[src/rtl/seq_pattern_gen.sv]
// Serial pattern generator: loads a pattern of up to WIDTH bits and shifts it out
// MSB (bit in_len) first, repeated in_repeat+1 times, with enable-driven pausing.
module seq_pattern_gen #(
  parameter int WIDTH = 16
) (
  input  logic                       clk,
  input  logic                       rst,
  input  logic                       in_valid,
  output logic                       in_ready,
  input  logic [WIDTH-1:0]           in_pattern,
  input  logic [$clog2(WIDTH)-1:0]   in_len,
  input  logic [3:0]                 in_repeat,
  input  logic                       enable,
  output logic                       out,
  output logic                       out_valid,
  output logic                       busy,
  output logic                       done
);

  localparam int LW = $clog2(WIDTH);

  typedef enum logic [1:0] {
    S_IDLE  = 2'd0,
    S_SHIFT = 2'd1,
    S_DONE  = 2'd2
  } state_t;

  state_t           r_state, w_state_nx;
  logic [WIDTH-1:0] r_pat, w_pat_nx;
  logic [LW-1:0]    r_len, w_len_nx;
  logic [LW-1:0]    r_idx, w_idx_nx;
  logic [3:0]       r_rep, w_rep_nx;
  logic             r_out, w_out_nx;
  logic             r_out_valid, w_out_valid_nx;
  logic             r_done, w_done_nx;
  logic             w_load;
  logic [LW-1:0]    w_idx_dec;

  assign in_ready  = !rst && (r_state != S_SHIFT);
  assign w_load    = in_valid && in_ready;
  assign w_idx_dec = r_idx - LW'(1);

  assign out       = r_out;
  assign out_valid = r_out_valid;
  assign done      = r_done;
  assign busy      = (r_state == S_SHIFT);

  // Next-state and next-output logic; the registered output holds the bit being shown.
  always_comb begin
    w_state_nx     = r_state;
    w_pat_nx       = r_pat;
    w_len_nx       = r_len;
    w_idx_nx       = r_idx;
    w_rep_nx       = r_rep;
    w_out_nx       = 1'b0;
    w_out_valid_nx = 1'b0;
    w_done_nx      = 1'b0;
    case (r_state)
      S_IDLE, S_DONE: begin
        if (w_load) begin
          // The load edge already emits the first bit so it is visible next cycle.
          w_state_nx     = S_SHIFT;
          w_pat_nx       = in_pattern;
          w_len_nx       = in_len;
          w_idx_nx       = in_len;
          w_rep_nx       = in_repeat;
          w_out_nx       = in_pattern[in_len];
          w_out_valid_nx = 1'b1;
        end else begin
          w_state_nx = S_IDLE;
        end
      end
      S_SHIFT: begin
        if (!enable) begin
          w_state_nx = S_SHIFT;
        end else if (r_idx != {LW{1'b0}}) begin
          w_idx_nx       = w_idx_dec;
          w_out_nx       = r_pat[w_idx_dec];
          w_out_valid_nx = 1'b1;
        end else if (r_rep != 4'd0) begin
          w_rep_nx       = r_rep - 4'd1;
          w_idx_nx       = r_len;
          w_out_nx       = r_pat[r_len];
          w_out_valid_nx = 1'b1;
        end else begin
          w_state_nx = S_DONE;
          w_done_nx  = 1'b1;
        end
      end
      default: begin
        w_state_nx = S_IDLE;
      end
    endcase
  end

  // State and datapath registers with synchronous reset.
  always_ff @(posedge clk) begin
    if (rst) begin
      r_state     <= S_IDLE;
      r_pat       <= {WIDTH{1'b0}};
      r_len       <= {LW{1'b0}};
      r_idx       <= {LW{1'b0}};
      r_rep       <= 4'd0;
      r_out       <= 1'b0;
      r_out_valid <= 1'b0;
      r_done      <= 1'b0;
    end else begin
      r_state     <= w_state_nx;
      r_pat       <= w_pat_nx;
      r_len       <= w_len_nx;
      r_idx       <= w_idx_nx;
      r_rep       <= w_rep_nx;
      r_out       <= w_out_nx;
      r_out_valid <= w_out_valid_nx;
      r_done      <= w_done_nx;
    end
  end

endmodule

[config.mk]
export PLATFORM = ihp-sg13g2
export DESIGN_NAME = seq_pattern_gen
export DESIGN_NICKNAME = d
export VERILOG_FILES = /design/src/rtl/seq_pattern_gen.sv
export SDC_FILE = /design/constraint.sdc
export NUM_CORES = 1
export LEC_CHECK = 0
export BUFFER_PORTS_ARGS = -buffer_cell sg13g2_buf_4
export CORE_UTILIZATION = 58
export CTS_BUF_LIST = sg13g2_buf_4 sg13g2_buf_8 sg13g2_buf_16
export DETAILED_ROUTE_END_ITERATION = 16
export GPL_ROUTABILITY_DRIVEN = 1
export PLACE_DENSITY = 0.82
export SYNTH_ARGS = -nofsm -noshare
export SYNTH_HDL_FRONTEND = slang
export SYNTH_SLANG_ARGS = --single-unit
[constraint.sdc]
create_clock -name clk -period 1.35 [get_ports clk]
set_input_delay 0.0675 -clock clk [delete_from_list [all_inputs] [get_ports clk]]
set_output_delay 0.0675 -clock clk [all_outputs]
set_load 0.005 [all_outputs]
Word-level counts from Yosys, hierarchy flattened
Index checks and enable logic that the tools add are counted.
{"block": "classes", "muxes": 32, "addsub": 2, "div": 0, "bitwise_logic": 2, "eq_ne": 10, "mul": 0, "shifts": 0, "order_cmp": 3, "reduce_logical": 13}
{"cell": "$mux W4", "n": 8}
{"cell": "$pmux W4 S2", "n": 2}
{"cell": "$lt A4 B5 Y1 const B", "n": 3}
{"cell": "$mux W1", "n": 13}
{"cell": "$bmux W1 S4", "n": 3}
{"cell": "$reduce_bool A4 Y1", "n": 2}
{"cell": "$sub A4 B1 Y4 const B", "n": 2}
{"cell": "$mux W2", "n": 3}
{"cell": "$ne A2 B2 Y1 const B", "n": 3}
{"cell": "$ne A3 B3 Y1 const B", "n": 2}
{"cell": "$reduce_and A5 Y1", "n": 1}
{"cell": "$ne A2 B1 Y1 const B", "n": 2}
{"cell": "$pmux W1 S2", "n": 2}
{"cell": "$pmux W2 S2", "n": 1}
{"cell": "$reduce_and A2 Y1", "n": 2}
{"cell": "$reduce_and A4 Y1", "n": 1}
{"cell": "$reduce_or A4 Y1", "n": 1}
{"cell": "$ne A3 B1 Y1 const B", "n": 1}
{"cell": "$eq A2 B1 Y1 const B", "n": 1}
{"cell": "$eq A2 B2 Y1 const B", "n": 1}
{"cell": "$logic_and A1 B1 Y1", "n": 2}
{"cell": "$logic_not A2 Y1", "n": 1}
{"cell": "$not A1 Y1", "n": 2}
{"cell": "$reduce_bool A2 Y1", "n": 1}
{"cell": "2 further kinds", "n": 2}
{"block": "totals", "mem_count": 0, "latchBits": 0, "in_bits": 28, "wordCells": 70, "mem_bits_rw": 0, "mem_bits_ro": 0, "ff_bits": 33, "out_inout_bits": 5}

Depth between registers and ports, before layout
Gate-level depths: netlist (run 1).
{"block": "depth", "word_depth": 6, "mapped_depth": 9, "ltp_nobuf": 7}

Worst setup path after synthesis (run 1)
No wires, ideal clock.
{"block": "synth_timing", "path_kind": "register to register", "from": "reg r_idx[3]", "to": "reg r_rep[0]", "n_path_buf": 1, "stages_incl_launch_ff": 8, "arrival_time_ps": 892, "setup_slack_ps": 331, "setup_ps": 126, "cell_sequence": "dfrbpq_1 > or4_1 > nor3_1 > o21ai_1 > buf_4 > nor3_1 > a21oi_1 > a21oi_1"}
{"block": "synth_between", "elab_chain_len": 3}
{"element": "start: declaration", "line_no": "31", "text": "logic [LW-1:0] r_idx, w_idx_nx;"}
{"element": "start signal: assignment", "line_no": "102", "text": "r_idx <= {LW{1'b0}};"}
{"element": "start signal: assignment", "line_no": "111", "text": "r_idx <= w_idx_nx;"}
{"element": "$reduce_bool A4 Y1", "line_no": "76", "text": "end else if (r_idx != {LW{1'b0}}) begin"}
{"element": "$ne A2 B2 Y1 (no line)"}
{"element": "$reduce_and A5 Y1 (no line)"}
{"element": "end signal: assignment", "line_no": "112", "text": "r_rep <= w_rep_nx;"}
{"element": "end: declaration", "line_no": "32", "text": "logic [3:0] r_rep, w_rep_nx;"}
No other way between the ends.
A chain may end at the register's enable or synchronous reset.

Worst setup path after layout (run 1)
{"block": "layout_timing", "from": "reg r_idx[1]", "to": "reg r_rep[2]"}
Same word-level chain as after synthesis.

==> impl_metrics.json, run 1 <==
{
  "status": "completed",
  "slew_viol_final": 0,
  "die_area_um2": 13300,
  "drcViolationCount": 0,
  "n_antenna_cell": 0,
  "critPathRequiredTime_ps": 1450,
  "portBuffers": 32,
  "min_period_over_period_pct": 92.2,
  "drv_fanout": 0,
  "setup_tns_ps": 0,
  "cts_tree": "done",
  "firstDrtPassIters": 4,
  "power.total_mw": 2.38,
  "ys_warn_count": 1,
  "viasPerCell": 5.80,
  "regToRegSetupSlack_ps": 100,
  "fillers": 226,
  "drtIter0Drc": 179,
  "power.internal_mw": 1.89,
  "ys_ff_latch": 33,
  "sw_frac_of_total_pct": 20.6,
  "worstSetupStartpoint": "r_idx[1]",
  "yosys-top-cells-count": "o21ai_1, dfrbpq_1, nand2b_1",
  "pwr-share-seq_pct": 61.3,
  "finalNonFillerCells": 333,
  "clock_sinks": 33,
  "routed_wl_mm": 7.67,
  "cap_viol_max_count": 0,
  "rsz0062_at_grt": "no",
  "ctsRootBufferMaster": "buf_4",
  "setup_slack_ps": 105,
  "taps": 0,
  "cts_inserted_buffers": 9,
  "chipWidth_um": 115,
  "routed-via-count": 1933,
  "tightest_slew_ps": 249,
  "drive_gt1_share_pct": 15.6,
  "grt-ovfl-total": 0,
  "clk_latency_ps": 230,
  "num_rows": 20,
  "grt_max_degree": 9,
  "syn-mean-instance-area_um2": 16.1,
  "fmax_ghz": 0.803,
  "yosysTopAreaCellShare_pct": 43.3,
  "track_usage_pct": 7.68,
  "ctsResizeCount": 0,
  "hold_path_depth": 3,
  "rr_worst_depth": 6,
  "power_frac_clock_pct": 21.5,
  "timing.rr.end": "r_rep[2]",
  "start_util_pct": 62.0,
  "ios": 33,
  "path_class": "reg -> reg",
  "worstSetupEndpointType": "flip-flop",
  "antenna_found_initial": 0,
  "whs_ps": 7.03,
  "gp_congestion": 0.512,
  "p_sw_mw": 0.491,
  "post-place-ws_ps": 123,
  "finClkSkew_ps": 3.67,
  "r2r_start": "r_idx[1]",
  "ant_nets": 0,
  "synthMostInstantiatedCell": "o21ai_1",
  "grt_pass1_vias": 1903,
  "synth_cells": 232,
  "regArea_um2": 1620,
  "cp-start-kind": "flip-flop",
  "synthTopCellsByArea": "dfrbpq_1, o21ai_1, mux4_1",
  "max_slew_margin_pct": 90.1,
  "crit_fanout": 8,
  "ir_worst_vdd_uv": 5360,
  "htreeDepth": 3,
  "syn_to_final_growth_pct": 29.4,
  "synth-seq-area-share_pct": 43.3,
  "critPathCapture": "r_rep[2]",
  "clock_tree.buffer_depth": 2,
  "dp_hpwl_mm": 5.64,
  "pwr-share-comb_pct": 17.2,
  "powerDensity_nw_per_um2": 493,
  "setup-violations-final": 0,
  "die_h_um": 115,
  "wire_per_inst_um": 23.0,
  "hold_violations": 0,
  "dp_cells": 304,
  "synth_cell_type_count": 31,
  "yosys_most_used_dff": "dfrbpq_1",
  "netlist_area_um2": 3730,
  "nets": 356,
  "core_um2": 6020,
  "min_period_ps": 1250,
  "grt_pass1_wl_mm": 11.5,
  "clk_pin_slew_ps": 40,
  "p_leak_nw": 112,
  "multiInputGateArea_um2": 1900,
  "yosys.area.top_type": "dfrbpq_1",
  "cp_data_arrival_time_ps": 1350,
  "hp-class": "in -> reg"
}
==> cell families after synthesis <==
family / share of synthesized area, %
compound gates: 15.6
xor+xnor: 0.389
buf+inv: 5.54
flops: 43.3
mux: 11.6
other cells: 0.194
simple gates: 23.3
==> power by group through the flow <==
stage | Combinational, mW | Sequential, mW | Clock [mW]
global placement | 0.368 | 1.47 | 0
global route | 0.444 | 1.46 | 0.567
CTS | 0.380 | 1.46 | 0.525
detailed placement | 0.374 | 1.47 | 0
finish | 0.409 | 1.46 | 0.513
floorplan | 0.266 | 1.45 | 0
==> metal layers <==
| layer | routed length (um) | vias up | global-route usage [%] |
|---|---|---|---|
| Metal1 | - | 1014 | - |
| Metal2 | 3990 | 829 | 19.7 |
| Metal3 | 3200 | 88 | 11.8 |
| Metal4 | 473 | 2 | 0.317 |
| Metal5 | 7 | - | 0 |
==> area by class of cell <==
type                    count  area share, %
clock inverters             7          0.789
repair buffers             71           18.0
flip-flops and latches     33           33.5
tie cells                  33           4.96
multi-input cells         174           39.4
clock buffers               9           2.70
inverters                   6          0.714
==> critical path: stages (launching register included) <==
cell	delay (ps)
dfrbpq_1	240
or4_1	260
nor3_1	130
o21ai_1	160
buf_1	130
o21ai_1	120
a21oi_1	80
==> registers in the layout (all words and copies together) (netlist names) <==
name	flops
r_pat	16
r_idx	4
r_len	4
r_rep	4
r_state	2
done	1
out	1
out_valid	1
==> placed cells by master, fill, tap and decap left out, drive strengths merged <==
cell,instances
xnor2,1
or4,1
nand3b,2
tiehi,33
nand2,28
nor3,13
buf,69
nand2b,30
nor4,4
and2,3
or2,2
inv,13
dfrbpq,33
mux2,7
mux4,8
a21oi,17
dlygate4sd3,11
nor2b,3
nor2,8
a22oi,1
nand3,4
a21o,1
o21ai,36
a221oi,5
==> repair_timing <==
item,CTS,global route
setup buffers,0,2
hold buffers,2,9
endpoints found under the setup margin,0,1
endpoints found under the hold margin,2,9
==> worst min-delay path by stage <==
stage,start,end,slack (ps)
after global placement,in_pattern[4],r_pat[4],230
after CTS,in_pattern[1],r_pat[1],0.03
final,in_pattern[8],r_pat[8],7
after global routing,in_repeat[0],r_rep[0],4
after floorplan,in_len[0],r_len[0],160
after detailed placement,in_pattern[4],r_pat[4],230
==> per-stage QoR <==
stage	utilization [%]	cell area, um2
2_1_floorplan	-	3960
3_3_place_gp	74.2	4470
4_1_cts	77.5	4670
5_1_grt	80.2	4830
3_5_place_dp	74.2	4470
6_report	80.2	4830
Note: power is estimated with default switching activity, not from simulation.
==> run 2, diff against run 1 <==
--- a/config.mk
+++ b/config.mk
@@ -7,7 +7,7 @@
 export LEC_CHECK = 0
 export BUFFER_PORTS_ARGS = -buffer_cell sg13g2_buf_4
 export CORE_UTILIZATION = 58
-export CTS_BUF_LIST = sg13g2_buf_4 sg13g2_buf_8 sg13g2_buf_16
+export CTS_BUF_LIST = sg13g2_buf_16
 export DETAILED_ROUTE_END_ITERATION = 16
 export GPL_ROUTABILITY_DRIVEN = 1
 export PLACE_DENSITY = 0.82
==> run 2 against run 1 <==
  * Sequential power is essentially flat
  * Largest cell class unchanged
  * Critical endpoint unchanged
  * Sequential cell count unchanged
  * Clock power rose to 2.6 times the previous value
  * Count of clock-buffer cells in the layout unchanged
  * Wire length shrank 5.7%
  * Total power is 34% higher
  * Die area unchanged
  * Core utilization up 1.4 points
  * Register-to-register slack got worse by 20 ps
  * Cell count fell by 3.9%
  * Cell area rose by 1.7%
  * Setup slack got worse by 16 ps
==> impl_metrics.json, run 2 (synthesized netlist as in run 1, its figures left out) <==
{
  "drv_fanout": 0,
  "antenna_found_initial": 0,
  "grt_pass1_wl_mm": 11.6,
  "wl_metal2_mm": 3.75,
  "cp-start-kind": "flip-flop",
  "die_h_um": 115,
  "drive_gt1_share_pct": 16.3,
  "grt-ovfl-total": 0,
  "cts_inserted_buffers": 9,
  "taps": 0,
  "crit_chain": "or4_1, nor3_1, o21ai_1, buf_1, o21ai_1, a21oi_1",
  "die_area_um2": 13300,
  "p_sw_mw": 0.587,
  "crit_fanout": 8,
  "hp-class": "in -> reg",
  "timing.critical_path.mode_cell": "o21ai_1",
  "grt_pass1_vias": 1890,
  "tightest_slew_ps": 295,
  "ios": 33,
  "sw_frac_of_total_pct": 18.4,
  "crit_buf_inv": 1,
  "nets": 343,
  "ir_worst_vdd_uv": 5200,
  "drtIter0Drc": 146,
  "clock_tree.buffer_depth": 2,
  "final_cell_mix": "o21ai_1, dfrbpq_1, tiehi",
  "largest_register_ffs": 16,
  "metal3_length_mm": 3.13,
  "setup-violations-final": 0,
  "firstDrtPassIters": 4,
  "setup_tns_ps": 0,
  "dp_hpwl_mm": 5.64,
  "pwr-share-comb_pct": 12.0,
  "routed_wl_mm": 7.23,
  "status": "completed",
  "whs_ps": 72.8,
  "slowest_stage": "or4_1",
  "crit_family": "compound AO/OA/AOI/OAI gates",
  "clk_latency_ps": 160,
  "core_um2": 6020,
  "grt_max_degree": 9,
  "viasPerCell": 5.76,
  "cap_viol_max_count": 0,
  "final_common_cell": "o21ai_1",
  "cts_tree": "done",
  "max_slew_margin_pct": 88.2,
  "wire_per_inst_um": 22.6,
  "slowest_delay_ps": 250,
  "top_register": "r_pat",
  "ant_nets": 0,
  "power_frac_clock_pct": 42.1,
  "power.internal_mw": 2.60,
  "cp_data_arrival_time_ps": 1300,
  "syn_to_final_growth_pct": 31.6,
  "clock_sinks": 33,
  "metal4_length_um": 345,
  "postCtsSetupRepairBufs": 0,
  "min_period_over_period_pct": 93.4,
  "fmax_ghz": 0.793,
  "start_util_pct": 62.0,
  "power.total_mw": 3.19,
  "htreeDepth": 3,
  "ctsResizeCount": 0,
  "ctsRootBufferMaster": "buf_16",
  "hold_buffers": 0,
  "gp_congestion": 0.512,
  "rsz0062_at_grt": "no",
  "powerDensity_nw_per_um2": 648,
  "track_usage_pct": 7.81,
  "slew_viol_final": 0,
  "chipWidth_um": 115,
  "finClkSkew_ps": 2.27,
  "worstSetupEndpointType": "flip-flop",
  "hold_violations": 0,
  "num_rows": 20,
  "drcViolationCount": 0,
  "critPathRequiredTime_ps": 1380,
  "n_antenna_cell": 0,
  "path_class": "reg -> reg",
  "clk_pin_slew_ps": 20,
  "portBuffers": 32,
  "pwr-share-seq_pct": 46.0,
  "routed-via-count": 1844,
  "min_period_ps": 1260,
  "p_leak_nw": 114
}
[run 2: cell count changes in the layout (fill, tap and decap cells not counted)]
| cell | change |
|---|---|
| buf_16 | +9 |
| dlygate4sd3_1 | -11 |
| buf_1 | -2 |
| buf_4 | -9 |
[run 2: final timing paths]
kind              cells past startpoint  endpoint  slack [ps]     startpoint
hold reg to reg                       2  r_pat[3]         320       r_pat[3]
hold / removal                        3  r_pat[4]          70  in_pattern[4]
setup reg to reg                      6  r_rep[2]          90       r_idx[1]
setup / recovery                      6  r_rep[2]          90       r_idx[1]
[run 2: area by class of cell]
class | count | area [um2]
tie | 33 | 240
inverter | 6 | 34.5
timing repair buffer | 58 | 675
clock inverter | 7 | 38.1
multi-input combinational | 174 | 1900
sequential | 33 | 1620
clock buffer | 9 | 408
fill | 209 | 1110
[run 2: power by group through the flow]
stage / Combinational, mW / Clock [mW] / Sequential (mW)
3_3_place_gp: 0.368 / 0 / 1.47
3_5_place_dp: 0.374 / 0 / 1.47
2_1_floorplan: 0.266 / 0 / 1.45
6_report: 0.381 / 1.34 / 1.46
5_1_grt: 0.418 / 1.40 / 1.47
4_1_cts: 0.377 / 1.36 / 1.46
[run 2: per-stage QoR]
stage                     worst slack [ps]  utilization (%)  area (um2)  instances
after floorplan                        331                -        3960        264
after global routing                  8.59             81.6        4910        320
after global placement                 199             74.2        4470        304
after detailed placement               123             74.2        4470        304
after CTS                              112             81.6        4910        320
final                                 89.2             81.6        4910        320
[run 2: metal layers]
metal / track usage [%] / vias to the layer above / share of wire (%)
Metal5: 0 / - / 0
Metal4: 0.106 / 0 / 4.8
Metal1: - / 992 / -
Metal3: 11.9 / 60 / 43
Metal2: 20.3 / 792 / 52
[run 2: tightest hold or removal path, stage by stage]
cell,delay (ps)
buf_4,60
nand2_1,30
o21ai_1,40
==> run 3, diff against run 2 <==
==> constraint.sdc (replaced) <==
create_clock -name clk -period 1.35 [get_ports clk]
set_input_delay 0.135 -clock clk [delete_from_list [all_inputs] [get_ports clk]]
set_output_delay 0.135 -clock clk [all_outputs]
set_load 0.005 [all_outputs]
==> run 3 against run 2 <==
  * Maximum frequency is 1.8% lower
  * Via count is 2.1% higher
  * Critical path type unchanged
  * Sequential power hardly changed
  * Clock power hardly changed
  * Count of clock-buffer cells in the layout stayed put
==> impl_metrics.json, run 3 (synthesized netlist as in run 1, its figures left out) <==
{
  "rsz0062_at_grt": "yes",
  "ir_worst_vdd_uv": 6580,
  "tightest_slew_ps": 252,
  "gp_congestion": 0.520,
  "placed_area_um2": 4410,
  "final_common_cell": "o21ai_1",
  "ctsRootBufferMaster": "buf_16",
  "whs_ps": 139,
  "clk_pin_slew_ps": 20,
  "grt_pass1_vias": 1926,
  "path_class": "reg -> reg",
  "ant_nets": 0,
  "metal3_length_mm": 3.08,
  "power_frac_clock_pct": 42.3,
  "fillers": 244,
  "die_h_um": 115,
  "clock_tree.buffer_depth": 2,
  "htreeDepth": 3,
  "cp_data_arrival_time_ps": 1290,
  "die_area_um2": 13300,
  "pwr-share-comb_pct": 11.8,
  "cap_viol_max_count": 0,
  "setup-violations-final": 0,
  "nets": 339,
  "min_period_ps": 1280,
  "grt_pass1_wl_mm": 11.9,
  "power.internal_mw": 2.59,
  "setup_slack_ps": 65.7,
  "dp_hpwl_mm": 5.40,
  "chipWidth_um": 115,
  "antenna_found_initial": 0,
  "drtIter0Drc": 127,
  "min_period_over_period_pct": 95.1,
  "syn_to_final_growth_pct": 30.7,
  "cp-start-kind": "flip-flop",
  "n_antenna_cell": 0,
  "final_util_pct": 81.0,
  "viasPerCell": 5.96,
  "hold_violations": 0,
  "wire_per_inst_um": 23.3,
  "pwr-share-seq_pct": 45.9,
  "max_slew_margin_pct": 90.0,
  "fmax_ghz": 0.779,
  "routed_wl_mm": 7.36,
  "final_cell_mix": "o21ai_1, dfrbpq_1, tiehi",
  "clk_latency_ps": 160,
  "grt-ovfl-total": 0,
  "crit_fanout": 8,
  "cts_tree": "done",
  "grt_max_degree": 9,
  "portBuffers": 32,
  "drcViolationCount": 0,
  "wl_metal2_mm": 4.09,
  "ios": 33,
  "sw_frac_of_total_pct": 18.7,
  "post-place-ws_ps": 109,
  "drive_gt1_share_pct": 17.1,
  "taps": 0,
  "track_usage_pct": 7.93,
  "core_um2": 6020,
  "design_area_um2": 4880,
  "status": "completed",
  "metal4_length_um": 183,
  "worstSetupEndpointType": "flip-flop",
  "finClkSkew_ps": 2.52,
  "powerDensity_nw_per_um2": 654,
  "num_rows": 20,
  "start_util_pct": 62.0,
  "cts_inserted_buffers": 9,
  "slew_viol_final": 0,
  "p_sw_mw": 0.596,
  "largest_register_ffs": 16,
  "drv_fanout": 0,
  "p_leak_nw": 109,
  "routed-via-count": 1883,
  "clock_sinks": 33,
  "top_register": "r_pat",
  "critPathRequiredTime_ps": 1350,
  "hp-class": "in -> reg",
  "firstDrtPassIters": 4,
  "hold_buffers": 0
}
==> run 3: changes by cell type in the layout (fill, tap and decap cells not counted), sizes merged <==
cell	previous run	this run
buf	67	63
==> run 3: layout make-up <==
type                    count  area [um2]  area share, %
tie cells                  33         240           4.91
multi-input cells         174        1910           39.1
clock inverters             7        38.1          0.781
clock buffers               9         408           8.37
repair buffers             54         633           13.0
inverters                   6        34.5          0.707
flip-flops and latches     33        1620           33.1
==> run 3: routing by layer <==
layer / vias to the layer above / track usage, % / share of wire (%)
Metal5: - / 0 / 0
Metal1: 981 / - / -
Metal2: 858 / 21.2 / 56
Metal3: 44 / 11.6 / 42
Metal4: 0 / 0.246 / 2.5
==> run 3: worst paths after layout <==
check                                    from  endpoint  slack (ps)  depth (start not counted)
worst max-delay path                 r_idx[1]       out          70                          7
worst min-delay path            in_pattern[8]  r_pat[8]         140                          3
worst max register to register       r_idx[1]       out          70                          7
worst min register to register       r_pat[1]  r_pat[1]         310                          2
==> run 3: critical path, cell delays in order, from the launching register on <==
cell and delay (ps):
dfrbpq_1 240, buf_2 150, nand2b_1 100, a22oi_1 100, o21ai_1 80, a221oi_1 190, o21ai_1 100, a221oi_1 170
==> run 3: stage by stage <==
| step | std cells | setup TNS (ps) | total power [mW] |
|---|---|---|---|
| floorplan | 264 | 0 | 1.72 |
| global placement | 299 | 0 | 1.83 |
| detailed placement | 299 | 0 | 1.83 |
| CTS | 315 | 0 | 3.18 |
| global route | 316 | -10.6 | 3.28 |
| finish | 316 | 0 | 3.19 |
==> run 3: timing repair <==
| item | CTS | global route |
|---|---|---|
| setup buffers | 0 | 1 |
| resized for setup | 0 | 4 |
| setup endpoints to repair | 0 | 3 |
==> run 3: power groups by stage <==
stage / Combinational, mW / Sequential, mW / Clock (mW)
CTS: 0.366 / 1.46 / 1.35
global route: 0.412 / 1.47 / 1.39
global placement: 0.357 / 1.47 / 0
detailed placement: 0.360 / 1.47 / 0
finish: 0.377 / 1.46 / 1.35
floorplan: 0.266 / 1.45 / 0
